Note: the PDK is modified. The flow below ran on ASAP7 with modified .lib files, in which the cells' delays, pin capacitances and power were randomly rescaled. The results are therefore not those of the original ASAP7. The other PDK files (.lef, .gds, wire RC) are unchanged.

<file path="config.mk">
export PLATFORM = asap7
export DESIGN_NAME = svfloat_ftoi
export DESIGN_NICKNAME = d
export VERILOG_FILES = /design/src/rtl/svfloat_ftoi.sv
export SDC_FILE = /design/constraint.sdc
export NUM_CORES = 1
export LEC_CHECK = 0
export ABC_AREA = 0
export BC_NLDM_LIB_FILES = /design/modified/asap7sc7p5t_AO_RVT_FF_nldm_211120.lib /design/modified/asap7sc7p5t_INVBUF_RVT_FF_nldm_220122.lib /design/modified/asap7sc7p5t_OA_RVT_FF_nldm_211120.lib /design/modified/asap7sc7p5t_SIMPLE_RVT_FF_nldm_211120.lib /design/modified/asap7sc7p5t_SEQ_RVT_FF_nldm_220123.lib
export BUFFER_PORTS_ARGS = -buffer_cell BUFx2_ASAP7_75t_R
export CAP_MARGIN = 20
export CORE_UTILIZATION = 40
export CORNER = BC
export CTS_CLUSTER_SIZE = 40
export DETAILED_ROUTE_END_ITERATION = 12
export PLACE_DENSITY = 0.67
export SLEW_MARGIN = 20
export SYNTH_ARGS = -nofsm -noshare
export SYNTH_HDL_FRONTEND = slang
export SYNTH_SLANG_ARGS = --single-unit
</file>
<file path="constraint.sdc">
# times in ps, capacitances in fF
create_clock -name clk -period 260 [get_ports clk]
set_input_delay 39 -clock clk [delete_from_list [all_inputs] [get_ports clk]]
set_output_delay 39 -clock clk [all_outputs]
set_load 1 [all_outputs]
</file>
<file path="src/rtl/svfloat_ftoi.sv">
// svfloat_ftoi: multi-cycle float-to-integer converter.
// The significand is aligned one bit per cycle, then rounded (RTZ or RNE),
// range-checked and signed. Valid/ready handshakes on both sides.
//
// state | meaning
// IDLE  | waiting for an operand, in_ready high
// SHIFT | aligning the significand one bit per cycle
// ROUND | rounding, range check and sign application
// DONE  | result held on the outputs until out_ready

package svfloat;
  typedef struct packed {
    logic        sign;
    logic [7:0]  exponent;
    logic [22:0] mantissa;
  } float32;
endpackage

module svfloat_ftoi #(
  parameter type float     = svfloat::float32,
  parameter int  int_width = 32
) (
  input  logic                 clk,
  input  logic                 rst_n,
  input  logic                 in_valid,
  output logic                 in_ready,
  input  float                 in_val,
  input  logic                 in_signed,
  input  logic                 in_rne,
  output logic                 out_valid,
  input  logic                 out_ready,
  output logic [int_width-1:0] out_int,
  output logic                 out_invalid,
  output logic                 out_inexact
);

  localparam int E    = $bits(in_val.exponent);
  localparam int M    = $bits(in_val.mantissa);
  localparam int W    = int_width;
  localparam int BIAS = (1 << (E - 1)) - 1;
  localparam int NMAX = M + 2;
  localparam int CW   = $clog2(W + NMAX + 1);

  localparam logic [W-1:0] SMAX    = {1'b0, {(W-1){1'b1}}};
  localparam logic [W-1:0] SMIN    = {1'b1, {(W-1){1'b0}}};
  localparam logic [W-1:0] UMAX    = {W{1'b1}};
  localparam logic [W:0]   LIM_POS = {2'b00, {(W-1){1'b1}}};
  localparam logic [W:0]   LIM_NEG = {2'b01, {(W-1){1'b0}}};
  localparam logic [W:0]   LIM_U   = {1'b0, {W{1'b1}}};

  typedef enum logic [1:0] {
    IDLE  = 2'd0,
    SHIFT = 2'd1,
    ROUND = 2'd2,
    DONE  = 2'd3
  } state_t;

  state_t          state_q, state_d;
  logic            neg_q, neg_d;
  logic            sgn_q, sgn_d;
  logic            rne_q, rne_d;
  logic            left_q, left_d;
  logic [W:0]      mag_q, mag_d;
  logic            guard_q, guard_d;
  logic            sticky_q, sticky_d;
  logic [CW-1:0]   cnt_q, cnt_d;
  logic [W-1:0]    res_q, res_d;
  logic            inv_q, inv_d;
  logic            inx_q, inx_d;

  int              e_unb;
  int              n_sh;
  logic            cls_nan, cls_inf, cls_zero, cls_big, cls_left;
  logic [W-1:0]    sat_pos, sat_neg;

  logic            rnd_inc;
  logic [W:0]      rnd_mag;
  logic [W-1:0]    rnd_res;
  logic            rnd_inv, rnd_inx;

  // Classify the offered operand and work out the alignment shift.
  always_comb begin
    e_unb    = int'(in_val.exponent) - BIAS;
    cls_nan  = (&in_val.exponent) && (|in_val.mantissa);
    cls_inf  = (&in_val.exponent) && !(|in_val.mantissa);
    cls_zero = ~|in_val.exponent;
    cls_big  = e_unb >= W;
    cls_left = e_unb >= M;
    n_sh     = 0;
    if (cls_left) begin
      n_sh = e_unb - M;
    end else if ((M - e_unb) > NMAX) begin
      // Past M+2 positions only the sticky bit can change, and it is already set.
      n_sh = NMAX;
    end else begin
      n_sh = M - e_unb;
    end
    sat_pos = in_signed ? SMAX : UMAX;
    sat_neg = in_signed ? SMIN : {W{1'b0}};
  end

  // Round the aligned magnitude, check the range and apply the sign.
  always_comb begin
    rnd_inc = rne_q & guard_q & (sticky_q | mag_q[0]);
    rnd_mag = mag_q + {{W{1'b0}}, rnd_inc};
    rnd_inx = guard_q | sticky_q;
    rnd_inv = 1'b0;
    rnd_res = rnd_mag[W-1:0];
    if (sgn_q) begin
      if (neg_q) begin
        if (rnd_mag > LIM_NEG) begin
          rnd_inv = 1'b1;
          rnd_res = SMIN;
        end else begin
          rnd_res = {W{1'b0}} - rnd_mag[W-1:0];
        end
      end else if (rnd_mag > LIM_POS) begin
        rnd_inv = 1'b1;
        rnd_res = SMAX;
      end
    end else begin
      if (neg_q) begin
        // A negative value that rounds to zero is still representable.
        rnd_inv = |rnd_mag;
        rnd_res = {W{1'b0}};
      end else if (rnd_mag > LIM_U) begin
        rnd_inv = 1'b1;
        rnd_res = UMAX;
      end
    end
    if (rnd_inv) begin
      rnd_inx = 1'b0;
    end
  end

  // Next-state and datapath update.
  always_comb begin
    state_d  = state_q;
    neg_d    = neg_q;
    sgn_d    = sgn_q;
    rne_d    = rne_q;
    left_d   = left_q;
    mag_d    = mag_q;
    guard_d  = guard_q;
    sticky_d = sticky_q;
    cnt_d    = cnt_q;
    res_d    = res_q;
    inv_d    = inv_q;
    inx_d    = inx_q;
    unique case (state_q)
      IDLE: begin
        if (in_valid) begin
          neg_d    = in_val.sign;
          sgn_d    = in_signed;
          rne_d    = in_rne;
          left_d   = cls_left;
          mag_d    = {{(W-M){1'b0}}, 1'b1, in_val.mantissa};
          guard_d  = 1'b0;
          sticky_d = 1'b0;
          cnt_d    = '0;
          if (cls_nan) begin
            res_d   = sat_pos;
            inv_d   = 1'b1;
            inx_d   = 1'b0;
            state_d = DONE;
          end else if (cls_inf || (!cls_zero && cls_big)) begin
            res_d   = in_val.sign ? sat_neg : sat_pos;
            inv_d   = 1'b1;
            inx_d   = 1'b0;
            state_d = DONE;
          end else if (cls_zero) begin
            res_d   = {W{1'b0}};
            inv_d   = 1'b0;
            inx_d   = |in_val.mantissa;
            state_d = DONE;
          end else if (n_sh == 0) begin
            state_d = ROUND;
          end else begin
            // Counter holds shifts remaining after the current one.
            cnt_d   = CW'(n_sh - 1);
            state_d = SHIFT;
          end
        end
      end
      SHIFT: begin
        if (left_q) begin
          mag_d = {mag_q[W-1:0], 1'b0};
        end else begin
          mag_d    = {1'b0, mag_q[W:1]};
          guard_d  = mag_q[0];
          sticky_d = sticky_q | guard_q;
        end
        if (cnt_q == '0) begin
          state_d = ROUND;
        end else begin
          cnt_d = cnt_q - 1'b1;
        end
      end
      ROUND: begin
        res_d   = rnd_res;
        inv_d   = rnd_inv;
        inx_d   = rnd_inx;
        state_d = DONE;
      end
      DONE: begin
        if (out_ready) begin
          state_d = IDLE;
        end
      end
      default: state_d = IDLE;
    endcase
  end

  // State register with synchronous reset.
  always_ff @(posedge clk) begin
    if (!rst_n) begin
      state_q  <= IDLE;
      neg_q    <= 1'b0;
      sgn_q    <= 1'b0;
      rne_q    <= 1'b0;
      left_q   <= 1'b0;
      mag_q    <= '0;
      guard_q  <= 1'b0;
      sticky_q <= 1'b0;
      cnt_q    <= '0;
      res_q    <= '0;
      inv_q    <= 1'b0;
      inx_q    <= 1'b0;
    end else begin
      state_q  <= state_d;
      neg_q    <= neg_d;
      sgn_q    <= sgn_d;
      rne_q    <= rne_d;
      left_q   <= left_d;
      mag_q    <= mag_d;
      guard_q  <= guard_d;
      sticky_q <= sticky_d;
      cnt_q    <= cnt_d;
      res_q    <= res_d;
      inv_q    <= inv_d;
      inx_q    <= inx_d;
    end
  end

  assign in_ready    = (state_q == IDLE);
  assign out_valid   = (state_q == DONE);
  assign out_int     = res_q;
  assign out_invalid = inv_q;
  assign out_inexact = inx_q;

endmodule

</file>
<file path="asap7_excerpts/config.mk">
# Excerpt of asap7/config.mk
# The design's config.mk overrides what is set with ?=.
export DONT_USE_CELLS          = *x1p*_ASAP7* *xp*_ASAP7*
export DONT_USE_CELLS          += SDF* ICG*
export MIN_ROUTING_LAYER       ?= M2
export MIN_CLK_ROUTING_LAYER   ?= M4
export MAX_ROUTING_LAYER       ?= M7
</file>
<file path="asap7_excerpts/tech.lef">
# Excerpt of asap7/lef/asap7_tech_1x_201209.lef
LAYER M2
  TYPE ROUTING ;
  DIRECTION HORIZONTAL ;
  WIDTH 0.018 ;
  PITCH 0.045 0.036 ;
END M2
LAYER M3
  TYPE ROUTING ;
  DIRECTION VERTICAL ;
  PITCH 0.036 ;
  WIDTH 0.018 ;
END M3
LAYER M4
  TYPE ROUTING ;
  DIRECTION HORIZONTAL ;
  PITCH 0.048 ;
  WIDTH 0.024 ;
END M4
LAYER M5
  TYPE ROUTING ;
  DIRECTION VERTICAL ;
  PITCH 0.048 ;
  WIDTH 0.024 ;
END M5
LAYER M6
  TYPE ROUTING ;
  DIRECTION HORIZONTAL ;
  PITCH 0.064 ;
  WIDTH 0.032 ;
END M6
LAYER M7
  TYPE ROUTING ;
  DIRECTION VERTICAL ;
  PITCH 0.064 ;
  WIDTH 0.032 ;
  TYPE ROUTING ;
  DIRECTION VERTICAL ;
END M7
# Excerpt of asap7/lef/asap7sc7p5t_28_R_1x_220121a.lef
SITE asap7sc7p5t
  CLASS CORE ;
  SIZE 0.054 BY 0.270 ;
END asap7sc7p5t
</file>
<file path="asap7_excerpts/setRC.tcl">
# Excerpt of asap7/setRC.tcl
# Resistance in kohm and capacitance in fF, per um of wire. Final timing uses extracted values instead.
set_layer_rc -layer M2 -resistance 4.62311E-02 -capacitance 1.84542E-01
set_layer_rc -layer M3 -resistance 3.63251E-02 -capacitance 1.53955E-01
set_layer_rc -layer M4 -resistance 2.03083E-02 -capacitance 1.89434E-01
set_layer_rc -layer M5 -resistance 1.93005E-02 -capacitance 1.71593E-01
set_layer_rc -layer M6 -resistance 1.18619E-02 -capacitance 1.76146E-01
set_layer_rc -layer M7 -resistance 1.25311E-02 -capacitance 1.47030E-01
set_wire_rc -signal -resistance 3.23151E-02 -capacitance 1.73323E-01
set_wire_rc -clock -resistance 5.13971E-02 -capacitance 1.44549E-01
</file>
<file path="asap7_excerpts/modified/cells.lib">
/* modified .lib: these are not the original PDK's values */
/* Excerpt of the modified library that the flow read. Cells: for some kinds of gate, the type with
   the most instances after synthesis of run 1. Some cells of the worst setup path after synthesis
   of run 1 are included. Delay tables are given for some arcs of that path, cut to the rows and
   columns near its slews and loads. Where several tables fit an arc's edges, the slowest sets its
   delay; tables that set no delay on this path are left out. The other tables are samples, cut to
   their first index points. Units and nominal conditions, the same in each file, are given once.
   Other cells, attributes and tables are omitted. */
/* /design/modified/asap7sc7p5t_AO_RVT_FF_nldm_211120.lib (modified) */
library (asap7sc7p5t_AO_RVT_FF_nldm_211120) {
  delay_model : table_lookup;
  capacitive_load_unit (1,ff);
  leakage_power_unit : "1pW";
  time_unit : "1ps";
  voltage_unit : "1V";
  nom_voltage : 0.77;
  lu_table_template (delay_template_7x7_x1) {
    variable_1 : input_net_transition;
    variable_2 : total_output_net_capacitance;
  }
  power_lut_template (power_template_7x7_x1) {
    variable_1 : input_transition_time;
    variable_2 : total_output_net_capacitance;
  }
  cell (AO21x1_ASAP7_75t_R) {
    area : 0.08748;
    leakage_power () {
      value : 56.5904;
    }
    pin (Y) {
      direction : output;
      function : "(A1 * A2) + (B)";
      internal_power () {
        related_pin : "B";
        when : "(!A1 * !A2)";
        rise_power (power_template_7x7_x1) {
          index_1 ("5, 10");
          index_2 ("0.72, 1.44");
          values ( \
            "0.132037, 0.138248", \
            "0.125697, 0.130808" \
          );
        }
      }
    }
    pin (A1) {
      direction : input;
      capacitance : 0.601408;
    }
    pin (A2) {
      direction : input;
      capacitance : 0.615148;
    }
    pin (B) {
      direction : input;
      capacitance : 0.615429;
    }
  }
  cell (AOI221x1_ASAP7_75t_R) {
    area : 0.20412;
    pin (Y) {
      direction : output;
      function : "(!A1 * !B1 * !C) + (!A1 * !B2 * !C) + (!A2 * !B1 * !C) + (!A2 * !B2 * !C)";
      timing () {
        related_pin : "A1";
        timing_sense : negative_unate;
        timing_type : combinational;
        when : "(A2 * B1 * !B2 * !C)";
        cell_rise (delay_template_7x7_x1) {
          index_1 ("10, 20");
          index_2 ("1.44, 2.88, 5.76, 11.52");
          values ( \
            "8.18716, 11.3886, 17.7329, 30.3294", \
            "9.21585, 12.4707, 18.8207, 31.4448" \
          );
        }
      }
    }
    pin (A1) {
      direction : input;
      capacitance : 0.946393;
    }
    pin (A2) {
      direction : input;
      capacitance : 0.901818;
    }
    pin (B1) {
      direction : input;
      capacitance : 0.948716;
    }
    pin (B2) {
      direction : input;
      capacitance : 0.909082;
    }
    pin (C) {
      direction : input;
      capacitance : 0.924741;
    }
  }
}
/* /design/modified/asap7sc7p5t_INVBUF_RVT_FF_nldm_220122.lib (modified) */
library (asap7sc7p5t_INVBUF_RVT_FF_nldm_211120) {
  lu_table_template (delay_template_7x7_x1) {
    variable_1 : input_net_transition;
    variable_2 : total_output_net_capacitance;
  }
  cell (BUFx2_ASAP7_75t_R) {
    area : 0.0729;
    leakage_power () {
      value : 48.708;
    }
    pin (Y) {
      direction : output;
      function : "A";
    }
    pin (A) {
      direction : input;
      capacitance : 0.715532;
    }
  }
  cell (BUFx6f_ASAP7_75t_R) {
    area : 0.1458;
    pin (Y) {
      direction : output;
      function : "A";
      timing () {
        related_pin : "A";
        timing_sense : positive_unate;
        timing_type : combinational;
        cell_fall (delay_template_7x7_x1) {
          index_1 ("10, 20");
          index_2 ("5.76, 11.52, 23.04");
          values ( \
            "10.339, 12.244, 15.592", \
            "12.4784, 14.3485, 17.6946" \
          );
        }
      }
    }
    pin (A) {
      direction : input;
      capacitance : 1.65312;
    }
  }
  cell (INVx1_ASAP7_75t_R) {
    area : 0.04374;
    leakage_power () {
      value : 28.0499;
    }
    pin (Y) {
      direction : output;
      function : "!A";
      timing () {
        related_pin : "A";
        timing_sense : negative_unate;
        timing_type : combinational;
        cell_rise (delay_template_7x7_x1) {
          index_1 ("5, 10, 20");
          index_2 ("0.72, 1.44, 2.88");
          values ( \
            "4.06697, 5.61338, 8.64149", \
            "5.22433, 6.9302, 9.94468", \
            "6.86221, 9.12813, 12.6987" \
          );
        }
      }
    }
    pin (A) {
      direction : input;
      capacitance : 0.827296;
    }
  }
}
/* /design/modified/asap7sc7p5t_OA_RVT_FF_nldm_211120.lib (modified) */
library (asap7sc7p5t_OA_RVT_FF_nldm_211120) {
  lu_table_template (delay_template_7x7_x1) {
    variable_1 : input_net_transition;
    variable_2 : total_output_net_capacitance;
  }
  power_lut_template (power_template_7x7_x1) {
    variable_1 : input_transition_time;
    variable_2 : total_output_net_capacitance;
  }
  cell (OA211x2_ASAP7_75t_R) {
    area : 0.11664;
    leakage_power () {
      value : 123.054;
    }
    pin (Y) {
      direction : output;
      function : "(A1 * B * C) + (A2 * B * C)";
      timing () {
        related_pin : "A2";
        timing_sense : positive_unate;
        timing_type : combinational;
        cell_fall (delay_template_7x7_x1) {
          index_1 ("5, 10, 20");
          index_2 ("1.44, 2.88");
          values ( \
            "12.0214, 13.5319", \
            "12.7211, 14.2255", \
            "14.373, 15.8777" \
          );
        }
      }
      internal_power () {
        related_pin : "C";
        when : "(!A1 * A2 * B)";
        rise_power (power_template_7x7_x1) {
          index_1 ("5, 10, 20");
          index_2 ("1.44, 2.88, 5.76");
          values ( \
            "0.321688, 0.330098, 0.343042", \
            "0.318705, 0.32683, 0.339885", \
            "0.315003, 0.321867, 0.32587" \
          );
        }
      }
    }
    pin (A1) {
      direction : input;
      capacitance : 0.600694;
    }
    pin (A2) {
      direction : input;
      capacitance : 0.633165;
    }
    pin (B) {
      direction : input;
      capacitance : 0.485089;
    }
    pin (C) {
      direction : input;
      capacitance : 0.49646;
    }
  }
}
/* /design/modified/asap7sc7p5t_SIMPLE_RVT_FF_nldm_211120.lib (modified) */
library (asap7sc7p5t_SIMPLE_RVT_FF_nldm_250407) {
  lu_table_template (delay_template_7x7) {
    variable_1 : input_net_transition;
    variable_2 : total_output_net_capacitance;
  }
  cell (AND2x2_ASAP7_75t_R) {
    area : 0.08748;
    cell_leakage_power : 66.7143;
    leakage_power () {
      value : 66.7143;
    }
    pin (Y) {
      direction : output;
      function : "(A * B)";
    }
    pin (A) {
      direction : input;
      capacitance : 0.757806;
    }
    pin (B) {
      direction : input;
      capacitance : 0.773195;
    }
  }
  cell (AND4x1_ASAP7_75t_R) {
    area : 0.10206;
    pin (Y) {
      direction : output;
      function : "(A * B * C * D)";
      timing () {
        related_pin : "B";
        timing_sense : positive_unate;
        timing_type : combinational;
        cell_rise (delay_template_7x7) {
          index_1 ("5, 10, 20");
          index_2 ("0.72, 1.44");
          values ( \
            "15.658, 17.8858", \
            "16.361, 18.5832", \
            "17.8769, 20.0943" \
          );
        }
      }
    }
    pin (A) {
      direction : input;
      capacitance : 0.881171;
    }
    pin (B) {
      direction : input;
      capacitance : 0.822571;
    }
    pin (C) {
      direction : input;
      capacitance : 0.820229;
    }
    pin (D) {
      direction : input;
      capacitance : 0.844275;
    }
  }
  cell (NAND2x1_ASAP7_75t_R) {
    area : 0.08748;
    cell_leakage_power : 76.6739;
    leakage_power () {
      value : 76.6739;
    }
    pin (Y) {
      direction : output;
      function : "(!A) + (!B)";
      timing () {
        related_pin : "A";
        timing_sense : negative_unate;
        timing_type : combinational;
        cell_rise (delay_template_7x7) {
          index_1 ("5, 10, 20");
          index_2 ("0.72, 1.44, 2.88");
          values ( \
            "6.82435, 8.58634, 12.0114", \
            "8.2667, 10.0392, 13.4876", \
            "10.819, 12.928, 16.5123" \
          );
        }
      }
    }
    pin (A) {
      direction : input;
      capacitance : 1.08977;
    }
    pin (B) {
      direction : input;
      capacitance : 1.09136;
    }
  }
  cell (NOR2x1_ASAP7_75t_R) {
    area : 0.08748;
    cell_leakage_power : 42.2031;
    leakage_power () {
      value : 42.2031;
    }
    pin (Y) {
      direction : output;
      function : "(!A * !B)";
    }
    pin (A) {
      direction : input;
      capacitance : 1.42717;
    }
    pin (B) {
      direction : input;
      capacitance : 1.44649;
    }
  }
  cell (NOR3x1_ASAP7_75t_R) {
    area : 0.16038;
    pin (Y) {
      direction : output;
      function : "(!A * !B * !C)";
      timing () {
        related_pin : "B";
        timing_sense : negative_unate;
        timing_type : combinational;
        cell_rise (delay_template_7x7) {
          index_1 ("5, 10");
          index_2 ("0.72, 1.44");
          values ( \
            "4.42268, 5.46766", \
            "5.09786, 6.16064" \
          );
        }
      }
    }
    pin (A) {
      direction : input;
      capacitance : 1.88015;
    }
    pin (B) {
      direction : input;
      capacitance : 1.8294;
    }
    pin (C) {
      direction : input;
      capacitance : 1.77793;
    }
  }
  cell (OR3x1_ASAP7_75t_R) {
    area : 0.08748;
    cell_leakage_power : 79.3593;
    leakage_power () {
      value : 79.3593;
    }
    pin (Y) {
      direction : output;
      function : "(A) + (B) + (C)";
    }
    pin (A) {
      direction : input;
      capacitance : 0.764823;
    }
    pin (B) {
      direction : input;
      capacitance : 0.717429;
    }
    pin (C) {
      direction : input;
      capacitance : 0.756134;
    }
  }
  cell (OR5x1_ASAP7_75t_R) {
    area : 0.11664;
    pin (Y) {
      direction : output;
      function : "(A) + (B) + (C) + (D) + (E)";
      timing () {
        related_pin : "D";
        timing_sense : positive_unate;
        timing_type : combinational;
        cell_fall (delay_template_7x7) {
          index_1 ("20, 40, 80");
          index_2 ("0.72, 1.44");
          values ( \
            "29.2338, 31.9974", \
            "31.6611, 34.4498", \
            "34.9813, 37.8564" \
          );
        }
      }
    }
    pin (A) {
      direction : input;
      capacitance : 0.663788;
    }
    pin (B) {
      direction : input;
      capacitance : 0.611299;
    }
    pin (C) {
      direction : input;
      capacitance : 0.608955;
    }
    pin (D) {
      direction : input;
      capacitance : 0.60943;
    }
    pin (E) {
      direction : input;
      capacitance : 0.657129;
    }
  }
  cell (XNOR2x2_ASAP7_75t_R) {
    area : 0.16038;
    cell_leakage_power : 83.3571;
    leakage_power () {
      value : 83.3571;
    }
    pin (Y) {
      direction : output;
      function : "(A * B) + (!A * !B)";
      timing () {
        related_pin : "B";
        timing_sense : negative_unate;
        timing_type : combinational;
        when : "!A";
        cell_fall (delay_template_7x7) {
          index_1 ("10, 20");
          index_2 ("1.44, 2.88");
          values ( \
            "14.6833, 16.1593", \
            "15.7721, 17.2489" \
          );
        }
      }
    }
    pin (A) {
      direction : input;
      capacitance : 1.28787;
    }
    pin (B) {
      direction : input;
      capacitance : 1.20706;
    }
  }
}
/* /design/modified/asap7sc7p5t_SEQ_RVT_FF_nldm_220123.lib (modified) */
library (asap7sc7p5t_SEQ_RVT_FF_nldm_220123) {
  lu_table_template (delay_template_7x7) {
    variable_1 : input_net_transition;
    variable_2 : total_output_net_capacitance;
  }
  power_lut_template (passive_power_template_7x1) {
    variable_1 : input_transition_time;
  }
  cell (DFFHQNx1_ASAP7_75t_R) {
    area : 0.2916;
    leakage_power () {
      value : 87.4048;
    }
    pin (QN) {
      direction : output;
      function : "IQN";
      timing () {
        related_pin : "CLK";
        timing_sense : non_unate;
        timing_type : rising_edge;
        cell_fall (delay_template_7x7) {
          index_1 ("5, 10");
          index_2 ("2.88, 5.76, 11.52");
          values ( \
            "39.0716, 47.4, 61.2909", \
            "40.5093, 48.8368, 62.7139" \
          );
        }
      }
    }
    pin (CLK) {
      direction : input;
      capacitance : 0.668173;
      internal_power () {
        when : "(!D * !QN)";
        fall_power (passive_power_template_7x1) {
          index_1 ("5, 10, 20");
          values ( \
            "0.905123, 0.897817, 0.891314" \
          );
        }
      }
    }
    pin (D) {
      direction : input;
      capacitance : 0.795328;
    }
    ff (IQN,IQNN) {
      clocked_on : "CLK";
      next_state : "!D";
    }
  }
}
</file>
The following results are with the modified .lib, not the original.
==> Use of the excerpt's cells after synthesis of run 1 <==
{ "synth_cells_by_type": {"columns": ["cell", "n", "total_area_um2"], "rows": [
  ["DFFHQNx1", 81, 23.620],
  ["AO21x1", 81, 7.086],
  ["INVx1", 71, 3.106],
  ["BUFx2", 69, 5.030],
  ["NAND2x1", 63, 5.511],
  ["OA211x2", 62, 7.232],
  ["AND2x2", 49, 4.287],
  ["NOR2x1", 39, 3.412],
  ["OR3x1", 37, 3.237],
  ["XNOR2x2", 24, 3.849],
  ["NOR3x1", 11, 1.764],
  ["OR5x1", 10, 1.166],
  ["BUFx6f", 5, 0.729],
  ["AND4x1", 5, 0.510],
  ["AOI221x1", 2, 0.408],
  ["other types (29)", 308, 36.246],
  ["all cells", 917, 107.192]
]} }

==> Worst setup path after synthesis of run 1, arc by arc <==
OpenSTA, ideal clock, no wires.
{ "synth_launch": {"kind": "reg2reg", "launch_clk_at_ps": 0.0} }
{ "synth_arcs": {"columns": ["cell", "pins", "edges", "in_slew_ps", "fanout", "output_load_fF", "arc_delay_ps", "t_out_ps"], "rows": [
  ["DFFHQNx1", "CLK->QN", "rise->fall", 0.0, 7, 5.93, 46.4, 46.4],
  ["OR5x1", "D->Y", "fall->fall", 36.7, 1, 0.86, 31.8, 78.2],
  ["BUFx3", "A->Y", "fall->fall", 10.8, 9, 8.88, 14.5, 92.6],
  ["OR3x1", "A->Y", "fall->fall", 12.2, 3, 3.13, 23.8, 116.4],
  ["BUFx6f", "A->Y", "fall->fall", 17.8, 10, 12.03, 14.0, 130.4],
  ["OR2x2", "A->Y", "fall->fall", 9.5, 3, 2.81, 17.4, 147.9],
  ["AOI221x1", "A1->Y", "fall->rise", 10.0, 6, 5.44, 17.0, 164.9],
  ["AND4x2", "B->Y", "rise->rise", 30.9, 3, 3.53, 26.6, 191.5],
  ["BUFx6f", "A->Y", "rise->rise", 14.5, 10, 9.80, 12.2, 203.7],
  ["AND4x1", "B->Y", "rise->rise", 9.2, 1, 1.21, 17.8, 221.4],
  ["XNOR2x2", "B->Y", "rise->fall", 10.3, 1, 0.63, 13.9, 235.3],
  ["OA211x2", "A2->Y", "fall->fall", 3.8, 1, 1.83, 12.3, 247.6],
  ["NOR3x1", "B->Y", "fall->rise", 6.6, 1, 0.80, 4.8, 252.3]
]} }
{ "synth_path_end": {"arrival_ps": 252.3, "t_required_ps": 245.5, "setup_slack_ps": -6.8} }

The following results are with the modified .lib, not the original.
==> results of run 1 <==
## power groups by stage
stage	Clock [µW]	Sequential, µW	Combinational [µW]
after floorplan	0	773	1010
after global placement	0	785	1140
after detailed placement	0	786	1140
after CTS	353	766	1140
after global routing	369	769	1190
final	353	765	1150
## routing by layer
| metal | global-route usage, % | part of all wire [%] |
|---|---|---|
| M2 | 22.12 | 43 |
| M3 | 16.56 | 48 |
| M4 | 1.740 | 7.6 |
| M5 | 1.939 | 2.1 |
| M6 | 0 | 0 |
| M7 | 0 | 0 |
## cell families after synthesis
family          Yosys count  share of synthesized area (%)
compound gates          325                          35.53
simple gates            319                          28.03
buf+inv                 159                          9.440
flops                    81                          22.03
xor+xnor                 33                          4.965
## sequential cells by signal, indices dropped and copies added, names as in the netlist
name / flops
cnt_q: 6
mag_q: 33
out_inexact: 1
sgn_q: 1
sticky_q: 1
left_q: 1
rne_q: 1
guard_q: 1
state_q: 2
out_invalid: 1
out_int: 32
neg_q: 1
## repair_timing
item / CTS / global route
endpoints found under the setup margin: 3 / 7
gates resized for setup: 0 / 3
pin swaps: 1 / 0
## area by class of cell
cell class              count  area (µm²)  area share, %
clock inverters             3      0.2624         0.2229
inverters                  71       3.106          2.637
repair buffers            149       12.20          10.36
well taps                 120       3.499          2.971
multi-input cells         677       73.59          62.49
clock buffers              13       1.458          1.238
flip-flops and latches     81       23.65          20.08
## per-stage QoR
step	setup WS, ps	cells	instance area (µm²)
after floorplan	-3.703	917	107.2
after global placement	-0.1535	1098	115.9
after global routing	2.918	1114	117.8
after detailed placement	-2.435	1098	115.9
after CTS	0.4813	1114	117.6
final	7.975	1114	117.8
## Yosys cell counts, types with 24 or more instances
library cell	number
AND2x2_ASAP7_75t_R	49
AND3x1_ASAP7_75t_R	37
AO21x1_ASAP7_75t_R	81
BUFx2_ASAP7_75t_R	69
DFFHQNx1_ASAP7_75t_R	81
INVx1_ASAP7_75t_R	71
NAND2x1_ASAP7_75t_R	63
NOR2x1_ASAP7_75t_R	39
OA211x2_ASAP7_75t_R	62
OA21x2_ASAP7_75t_R	42
OAI21x1_ASAP7_75t_R	43
OAI22x1_ASAP7_75t_R	26
OR2x2_ASAP7_75t_R	26
OR3x1_ASAP7_75t_R	37
OR4x1_ASAP7_75t_R	28
XNOR2x2_ASAP7_75t_R	24
## worst paths after layout
path                                            endpoint  slack, ps  depth (start not counted)
worst max register to register  out_int[12]$_SDFFE_PN0P_          8                         11
worst max-delay path            out_int[12]$_SDFFE_PN0P_          8                         11
worst min register to register  out_int[28]$_SDFFE_PN0P_         38                          2
worst min-delay path                  neg_q$_SDFFE_PN0P_         12                          2
==> results.txt, run 1 <==
The flow ran to the end, and the final reports show no timing, DRC or antenna violations. The routed design could run at a clock period as short as 252.0 ps. The tools report the total of hold buffers inserted after clock tree synthesis as 0. The logs give 44.58% for the final core utilization and 0 for the count of max-cap constraint violations. The run gives 3.771 ps as the largest clock skew in the final design.

The slowest stage of the critical path belongs to the cell DFFHQNx1_ASAP7_75t_R. The die is 18.37 µm wide. For the total negative setup slack, the log shows 0 ps. The signal on the critical path passes through BUFx3 > OR4x1 > OR5x2 > OR2x2 > OR3x1 > BUFx3 > AND3x2 > NAND2x2 > NAND2x2 > OR3x1 > OA211x2.

Data arrives at the worst endpoint at 285 ps. The tools report the max-slew violation total from the final report as 0. Launching element of the worst setup path: mag_q[1]$_SDFFE_PN0P_. Final setup violation count: 0.

The half-perimeter wire length of the detailed placement result was 1.914 mm. Sequential elements use 22.03% of the synthesized area. The internal power of the cells is 1431 µW, and the overflow left after global routing is 0. Power spent charging and discharging nets: 833.1 µW. The endpoint kind of the worst setup timing path is a flip-flop. The H-tree generated during clock tree synthesis spans 3 levels.

The register bit count reported by yosys was 81; the remaining antenna violation count after routing was 0. Counting the buffers created by CTS gives 9. Main flop type after synthesis: DFFHQNx1_ASAP7_75t_R. Summing every instance area after synthesis gives 107.2 µm². The startpoint identified for the worst register-to-register timing path is mag_q[1]$_SDFFE_PN0P_. The detailed router put a total of 1.049 mm of wire on M2. The share of post-route cells with drive strength above 1 was 40.34%. The number of nets at the end of the flow was 1027.

Relative to the synthesized area, the layout overhead comes to 9.862%. The worst setup path is launched from a flip-flop. The run gives 6.228 mV as the worst supply voltage drop on vdd. Once the floorplan was initialized, standard cells occupied 40.57% of the core. The min-delay analysis places its worst path in the category input port to flip-flop. TritonCTS built the clock tree. In this run the post-CTS setup repair buffer count came out at 0. Filler cell count in the final layout: 1378. After floorplanning, the core was sized to cover 264.2 µm². The tools report the endpoint required time on the critical path as 293 ps.

In this run the static leakage power is 0.06207 µW. The startpoint of the worst hold path was in_val[31]. The critical path is of the flip-flop to flip-flop type.

The logs give 1 for the number of warnings reported in the yosys synthesis log and 2 for the number of buffers between clock root and the deepest sink. For the global-route usage over all layers, the log shows 8.675%. Detailed routing inserted a total of 8689 vias.

The cell count after synthesis is 917, and the global-route wire length before repair is 3.899 mm. Net count after synthesis: 955. Leaving out fill and tap cells, the most frequent cell in the layout is AO21x1_ASAP7_75t_R. The die covers 337.5 µm².

The peak fanout along the critical path is 8. The largest area contributor in the netlist was DFFHQNx1_ASAP7_75t_R. Power density over the cells: 19220 mW/mm². The logs give 60 for the floorplan row count and 0.5906 for the final weighted congestion of routability-driven global placement. In this run, the combinational gates consume 50.6% of the power.

Hold is met by 12.15 ps. The clock network is responsible for 15.6% of the overall power. The area share of the largest cell type after synthesis is 22.03%, and the vertical extent of the die is 18.37 µm. During placement, the flow inserted port buffers numbering 73. Sequential cells burn 33.8% of the power. The synthesized netlist contains 44 unique library cells. The number of endpoints with negative hold slack in the final report came out at 0.

By area the synthesized netlist is led by DFFHQNx1_ASAP7_75t_R (22%), OA211x2_ASAP7_75t_R (6.7%), AO21x1_ASAP7_75t_R (6.6%). The fraction of power spent switching nets was 36.80%. The number of global-route vias before repair was 7753; the final worst-path cycle share was 96.93%. The DRC violations left was 0. Entering global routing, the biggest net connects 55 pins. For the upper clock frequency limit, the log shows 3.968 GHz.

Clock-pin slew was measured on the worst setup and hold paths at 16 ps. The critical path contains buffers and inverters numbering 2 combined. Leaving out fill and tap cells, the most frequent cells in the layout are AO21x1_ASAP7_75t_R (81), DFFHQNx1_ASAP7_75t_R (79), BUFx2_ASAP7_75t_R (74), BUFx3_ASAP7_75t_R (72), INVx1_ASAP7_75t_R (71). In this run the tightest slew margin relative to its limit is 70.25%. In this design, the largest share of critical-path delay is due to simple AND/OR/NAND/NOR gates.

The detailed-router iteration count before antenna repair is 4, and the slew at the pin with the worst max-slew slack is 95.19 ps. The tree is rooted in a BUFx4_ASAP7_75t_R. Average detailed-routed wire length per instance: 2.209 µm. Setup repair after global routing left no endpoint under its margin. The proportion of register bits with asynchronous set or reset after synthesis is 0%. The number of clock sinks seen by CTS is 81. Each instance of the synthesized netlist takes up on average 0.1169 µm².

Pin placement for this block handled 74 I/O pins. The logs give 2264 µW for the overall power after layout and 1.172 mm for the M3 wire length. The repair_antennas step left the layout with diodes totalling 0. Count of routing violations after the opening detailed-route iteration: 316. The via count normalized by instance count was 7.800.

The stage delay of the slowest cell on the critical path was 41 ps. The run gives 187 µm as the wire length on M4. At the later pin of the worst-skew pair, clock insertion delay measures 36 ps. For the routed wire length, the log shows 2.461 mm.
Power figures use the tool's default switching activity.
==> run 2: changes to the inputs <==
==> constraint.sdc (replaced) <==
# times in ps, capacitances in fF
create_clock -name clk -period 260 [get_ports clk]
set_input_delay 13 -clock clk [delete_from_list [all_inputs] [get_ports clk]]
set_output_delay 13 -clock clk [all_outputs]
set_load 1 [all_outputs]
The following results are with the modified .lib, not the original.
==> results.txt, run 2 (same netlist as run 1, synthesis figures left out) <==
The count of max-cap constraint violations came out at 0 (unchanged). The buffering stage count on the worst path with inverters included came out at 1 (-1). The slew at the pin with the worst max-slew slack was 100.2 ps (+5.041 ps); the fraction of power spent switching nets was 36.61% (-0.19 points). The floorplan row count is 60 (unchanged).

In this run the worst setup path begins at guard_q$_SDFFE_PN0P_. Largest clock skew in the final design: 3.191 ps (-0.5800 ps). The worst setup slack before clock tree synthesis was -1.497 ps (+0.9382 ps); the standard cell core area was 264.2 µm² (unchanged). The final core utilization is 45.95% (+1.4 points), and the final setup violation count is 0 (unchanged). The worst supply voltage drop on vdd is 4.942 mV (-21%). The run gives 116.0 µm² (about the same) as the area after detailed placement.

The boundary pin count was 74 (unchanged); the vertical extent of the die was 18.37 µm (unchanged). The run finished with clean final reports. Routed wire length: 2.461 mm (unchanged). The logs give 55 (unchanged) for the pin count of the biggest net entering global routing and 0 (unchanged) for the overflow left after global routing. Number of buffers created by CTS: 9 (unchanged). The half-perimeter wire length of the detailed placement result is 1.893 mm (-1.1%).

Setup repair after global routing left no endpoint under its margin. The tightest min-delay check is of the input port to flip-flop type. The depth of the worst register-to-register path came out at 10 (-1). For the remaining max-slew budget at the tightest pin, the log shows 68.68% (-1.6 points). The path length in cells of the critical path was 10 (-1). The total of buffers placed on input and output ports is 73 (unchanged), and the power share of the clock group is 14.5% (-1.1 points). The clock root buffer was BUFx4_ASAP7_75t_R. Power density over the cells: 18580 mW/mm² (-3.3%).

The data arrival time of the critical path was 280 ps (-5 ps); the final worst-path cycle share was 96.85% (about the same). The post-synthesis to final-layout area growth was 13.26%; the total vias in the final route was 8842 (+1.8%). The endpoint identified for the worst register-to-register timing path is out_invalid$_SDFFE_PN0P_.

The number of flip-flops in the largest register was 33 (unchanged). In the layout the commonest cells are BUFx2_ASAP7_75t_R (125), AO21x1_ASAP7_75t_R (81), DFFHQNx1_ASAP7_75t_R (79), BUFx3_ASAP7_75t_R (74), INVx1_ASAP7_75t_R (71). The H-tree depth was 3 (unchanged). For the number of diodes, the log shows 0 (unchanged). For the upper clock frequency limit, the log shows 3.971 GHz (about the same). The library cell used most frequently in the layout, excluding fill and tap cells, is BUFx2_ASAP7_75t_R. The worst register-to-register path begins at guard_q$_SDFFE_PN0P_. Remaining antenna violation count after routing: 0 (unchanged). The tools report the endpoint of the worst setup timing path as out_invalid$_SDFFE_PN0P_. For this design, the slowest cell found on the critical path is DFFHQNx2_ASAP7_75t_R. The logs give 36 ps (about the same) for the clock network latency to the later pin of the worst-skew pair and 1079 (+5.1%) for the number of nets at the end of the flow.

Minimum setup slack in the final design: 8.181 ps (+0.2061 ps). The run gives 337.5 µm² (unchanged) as the area of the die. The final period demand of the worst path is 251.8 ps (-0.2061 ps).

For the max-slew violation total from the final report, the log shows 0 (unchanged). For the internal power of the cells, the log shows 1430 µW (about the same). For the number of global-route vias before repair, the log shows 7819 (+0.85%). The global-route usage over all layers came out at 8.665% (-0.010 points).

The tools report the leakage dissipation as 0.06327 µW (+1.9%). The number of endpoints with negative hold slack in the final report was 0 (unchanged). The average detailed-routed wire length per instance is 2.111 µm (-4.5%), and the number of buffers between clock root and the deepest sink is 2 (unchanged). For the setup slack of the worst register-to-register path, the log shows 8 ps (about the same).

Count of routing violations after the opening detailed-route iteration: 310 (-1.9%). For the register share of total power, the log shows 34.0% (+0.2 points). The clock transition at the registers of the reported paths came out at 15 ps (about the same). The peak fanout along the critical path is 9 (+1). The kind of cell with the highest combined delay along the critical path is simple AND/OR/NAND/NOR gates. The tools report the effective utilization at floorplan as 40.57% (unchanged). The power spent charging and discharging nets came out at 825.9 µW (-0.86%). By startpoint and endpoint, the worst setup path is classified as flip-flop to flip-flop. The die width was 18.37 µm (unchanged).

The overall power after layout was 2256 µW (-0.35%). The endpoint required time on the critical path is 288 ps (-5 ps), and the DRC violations left is 0 (unchanged). The worst setup path is captured at a flip-flop. TritonCTS built the clock tree. The final weighted congestion of routability-driven global placement came out at 0.5821 (-1.4%). The via count normalized by instance count was 7.583 (-2.8%). Walking the worst path, the cells encountered are OR5x1 > OR3x1 > BUFx6f > OR4x1 > OA211x2 > AND5x1 > AO31x2 > AO32x1 > OR4x1 > NAND2x2.

The critical path startpoint category was a flip-flop. For the final standard cell area without fillers, the log shows 121.4 µm² (+3.1%). For the relative contribution of combinational cells to total power, the log shows 51.5% (+0.9 points).

The logs give 81 (unchanged) for the number of clock sinks seen by CTS and 3.889 mm (-0.26%) for the global-route wire length before repair. For the detailed-router iteration count before antenna repair, the log shows 4 (unchanged). By instance count, the cell type seen most on the critical path is OR4x1_ASAP7_75t_R.

The stage delay of the slowest cell on the critical path was 45 ps (+4 ps). The register with the highest flop count was mag_q. In this run the most critical hold path is launched from in_valid. The share of post-route cells with drive strength above 1 is 43.21% (+2.9 points).
-- run 2: worst reg2reg max path, stage by stage (launching register included) --
cell and delay [ps]:
DFFHQNx2_ASAP7_75t_R 45, OR5x1_ASAP7_75t_R 31, OR3x1_ASAP7_75t_R 29, BUFx6f_ASAP7_75t_R 15
OR4x1_ASAP7_75t_R 26, OA211x2_ASAP7_75t_R 17, AND5x1_ASAP7_75t_R 18, AO31x2_ASAP7_75t_R 14
AO32x1_ASAP7_75t_R 15, OR4x1_ASAP7_75t_R 27, NAND2x2_ASAP7_75t_R 9
-- run 2: how the worst min path moves through the flow --
stage	end	slack (ps)	cells past startpoint
4_1_cts	neg_q$_SDFFE_PN0P_	0.2	3
2_1_floorplan	neg_q$_SDFFE_PN0P_	15	1
5_1_grt	mag_q[10]$_SDFFE_PN0P_	0.2	4
3_5_place_dp	neg_q$_SDFFE_PN0P_	25	2
6_report	neg_q$_SDFFE_PN0P_	0.4	3
3_3_place_gp	neg_q$_SDFFE_PN0P_	25	2
-- run 2: power by group through the flow --
stage	Sequential (µW)	Combinational [µW]	Clock (µW)
CTS	767	1160	328
global route	771	1200	342
floorplan	773	1010	0
detailed placement	787	1140	0
global placement	786	1140	0
finish	767	1160	327
-- run 2: stage by stage --
stage          TNS (ps)  hold WS, ps  cells
6_report              0       0.4485   1166
5_1_grt               0       0.2101   1166
4_1_cts               0       0.2438   1165
3_5_place_dp     -4.375        25.09   1099
3_3_place_gp          0        25.10   1099
2_1_floorplan    -5.227        15.46    917
-- run 2: per-layer routing --
layer  track usage, %  vias up  wire [µm]
M7                  0        -          0
M6                  0        0          0
M5              2.128        0         59
M4              1.671       58        197
M3              16.53      489       1162
M2              21.98     4741       1042
M1                  -     3554          -
-- run 2: final cells by class --
cell class / count / area, µm²
clock buffers: 14 / 1.414
clock inverters: 2 / 0.1458
fillers: 1394 / 142.8
inverters: 71 / 3.106
multi-input cells: 677 / 73.57
flip-flops and latches: 81 / 23.65
well taps: 120 / 3.499
repair buffers: 201 / 16.02
-- run 2: timing repair --
item,CTS,global route
endpoints found under the setup margin,3,7
hold buffers,50,0
setup buffers,0,1
gates resized for setup,0,2
pin swaps,1,1
hold endpoints to repair,28,0
==> run 3: changes to the inputs <==
--- a/config.mk
+++ b/config.mk
@@ -13,7 +13,7 @@
 export CORNER = BC
 export CTS_CLUSTER_SIZE = 40
 export DETAILED_ROUTE_END_ITERATION = 12
-export PLACE_DENSITY = 0.67
+export PLACE_DENSITY = 0.65
 export SLEW_MARGIN = 20
 export SYNTH_ARGS = -nofsm -noshare
 export SYNTH_HDL_FRONTEND = slang
==> constraint.sdc (replaced) <==
# times in ps, capacitances in fF
create_clock -name clk -period 270 [get_ports clk]
set_input_delay 13.5 -clock clk [delete_from_list [all_inputs] [get_ports clk]]
set_output_delay 13.5 -clock clk [all_outputs]
set_load 1 [all_outputs]
The following results are with the modified .lib, not the original.
==> results.txt, run 3 (same netlist as run 1, synthesis figures left out) <==
The run finished with clean final reports. The peak fanout along the critical path came out at 8 (-1). The detailed-router iteration count before antenna repair is 4 (unchanged). The remaining max-slew budget at the tightest pin is 68.71% (about the same). For the boundary pin count, the log shows 74 (unchanged). Leaving out fill and tap cells, the most frequent cell in the layout is BUFx2_ASAP7_75t_R. The library cells used most frequently in the layout, excluding fill and tap cells, are BUFx2_ASAP7_75t_R (125), AO21x1_ASAP7_75t_R (81), DFFHQNx1_ASAP7_75t_R (81), BUFx3_ASAP7_75t_R (73), INVx1_ASAP7_75t_R (71). The run gives 36 ps (about the same) as the clock network latency to the later pin of the worst-skew pair. Worst hold-check path type: input port to flip-flop. The global-route wire length before repair came out at 3.949 mm (+1.5%).

The share of post-route cells with drive strength above 1 is 42.72% (-0.49 points), and the leakage dissipation is 0.06278 µW (-0.78%). The tools report the DRC violations left as 0 (unchanged). Number of flip-flops in the largest register: 33 (unchanged). The floorplan row count was 60 (unchanged). The upper clock frequency limit was 3.829 GHz (-3.6%). The average detailed-routed wire length per instance was 2.155 µm (+2.1%); the number of clock sinks seen by CTS was 81 (unchanged).

The number of buffers between clock root and the deepest sink is 2 (unchanged). The pin count of the biggest net entering global routing is 51 (-7.3%), and the remaining antenna violation count after routing is 0 (unchanged). The largest clock skew in the final design came out at 3.587 ps (+0.3954 ps).

The run gives 0.5780 (-0.70%) as the final weighted congestion of routability-driven global placement. The M3 wire length was 1.178 mm (+1.4%). The logs give 0 (unchanged) for the number of endpoints with negative hold slack in the final report and 264.2 µm² (unchanged) for the standard cell core area.

The total of buffers placed on input and output ports was 73 (unchanged). The run gives 40.57% (unchanged) as the effective utilization at floorplan. The fraction of power spent switching nets works out to 36.43% (-0.18 points). For the global-route usage over all layers, the log shows 8.830% (+0.17 points). For the area of the die, the log shows 337.5 µm² (unchanged).

The data arrival time of the critical path is 294 ps (+14 ps), and the clock transition at the registers of the reported paths is 16 ps (+2 ps). TritonCTS built the clock tree. The tools report the number of global-route vias before repair as 7963 (+1.8%). The total negative setup slack came out at 0 ps (unchanged). The critical path is of the flip-flop to flip-flop type. The vertical extent of the die is 18.37 µm (unchanged), and the final worst-path cycle share is 96.74% (-0.12 points).

For the routed wire length, the log shows 2.508 mm (+1.9%). The power density over the cells was 18320 mW/mm² (-1.4%); the register share of total power was 33.3% (-0.7 points). The wire length the detailed router placed on M2 is 1.086 mm (+4.2%). The number of nets at the end of the flow was 1077 (-0.19%); the final period demand of the worst path was 261.2 ps (+9.369 ps). STA classifies the critical path startpoint as a flip-flop. The die width was 18.37 µm (unchanged); the worst supply voltage drop on vdd was 5.851 mV (+18%). The wire length on M4 is 183 µm (-7.1%).

The half-perimeter wire length of the detailed placement result was 1.922 mm (+1.5%). Endpoint kind of the worst setup timing path: a flip-flop. The relative contribution of combinational cells to total power was 50.8% (-0.7 points); the total vias in the final route was 8963 (+1.4%). The power spent charging and discharging nets is 809.0 µW (-2.0%). The H-tree depth was 3 (unchanged); the overflow left after global routing was 0 (unchanged).

Power share of the clock group: 16.0% (+1.5 points). The register with the most flip-flops in the final layout is mag_q. Number of diodes: 0 (unchanged). The tools report the clock root buffer as BUFx4_ASAP7_75t_R. The tools report the cell count after placement as 1097 (-0.18%). The run gives 2221 µW (-1.6%) as the overall power after layout. The run gives 0 (unchanged) as the count of max-cap constraint violations.

The tools report the number of buffers created by CTS as 9 (unchanged). Final setup violation count: 0 (unchanged). Max-slew violation total from the final report: 0 (unchanged). The final standard cell count with taps included and fillers excluded is 1164 (-0.17%), and the internal power of the cells is 1412 µW (-1.3%). The slew at the pin with the worst max-slew slack works out to 100.1 ps (-0.1211 ps).

The filler cell count in the final layout came out at 1402 (+0.57%). The via count normalized by instance count works out to 7.700 (+1.5%). Setup repair after global routing left no endpoint under its margin. The tools report the count of routing violations after the opening detailed-route iteration as 353 (+14%). Compared with the post-synthesis result, the final layout area differs by 13.08%. The endpoint required time on the critical path is 303 ps (+15 ps).
==> run 3: worst paths after layout <==
kind / startpoint / depth (start not counted) / endpoint / slack (ps)
setup / recovery: mag_q[7]$_SDFFE_PN0P_ / 11 / out_int[12]$_SDFFE_PN0P_ / 9
hold / removal: in_valid / 3 / rne_q$_SDFFE_PN0P_ / 2
setup reg to reg: mag_q[7]$_SDFFE_PN0P_ / 11 / out_int[12]$_SDFFE_PN0P_ / 9
hold reg to reg: out_int[20]$_SDFFE_PN0P_ / 2 / out_int[20]$_SDFFE_PN0P_ / 38
==> run 3: per-stage QoR <==
| step | setup slack (ps) | utilization, % | hold WS, ps | instance area [µm²] |
|---|---|---|---|---|
| floorplan | 3.174 | - | 15.96 | 107.2 |
| global placement | 12.90 | 43.79 | 25.38 | 115.7 |
| detailed placement | 11.62 | 43.79 | 25.55 | 115.7 |
| CTS | 11.00 | 45.88 | 0.1195 | 121.2 |
| global route | 4.232 | 45.88 | 0.3326 | 121.2 |
| finish | 8.812 | 45.88 | 1.621 | 121.2 |
==> run 3: area by class of cell <==
class | count | area, µm² | area share, %
timing repair buffer | 199 | 15.72 | 12.97
clock buffer | 13 | 1.575 | 1.299
multi-input combinational | 677 | 73.45 | 60.60
clock inverter | 3 | 0.2479 | 0.2045
sequential | 81 | 23.62 | 19.49
tap | 120 | 3.499 | 2.887
inverter | 71 | 3.106 | 2.562
==> run 3: repair_timing <==
item                                   in CTS  in global routing
setup buffers                               0                  0
hold buffers                               51                  0
endpoints found under the hold margin      28                  0
resized for setup                           0                  0
==> run 3: power by group through the flow <==
| stage | clock network, µW | logic [µW] | registers, µW |
|---|---|---|---|
| finish | 354 | 1130 | 739 |
| global route | 367 | 1170 | 743 |
| detailed placement | 0 | 1100 | 759 |
| global placement | 0 | 1100 | 758 |
| CTS | 355 | 1120 | 740 |
| floorplan | 0 | 974 | 744 |
==> run 3: per-layer routing <==
metal	global-route usage (%)	part of all wire (%)
M2	22.56	43
M3	16.88	47
M4	1.477	7.3
M5	2.187	2.4
M6	0	0
M7	0	0
==> run 3: critical path: stages (launching register included) <==
cell                  delay (ps)
DFFHQNx1_ASAP7_75t_R          41
BUFx3_ASAP7_75t_R             14
OR2x2_ASAP7_75t_R             18
OR5x1_ASAP7_75t_R             42
OR2x2_ASAP7_75t_R             21
OR3x1_ASAP7_75t_R             24
BUFx3_ASAP7_75t_R             14
AND3x2_ASAP7_75t_R            16
NAND2x1_ASAP7_75t_R           14
NAND2x1_ASAP7_75t_R           18
OR3x1_ASAP7_75t_R             21
OA211x2_ASAP7_75t_R           12
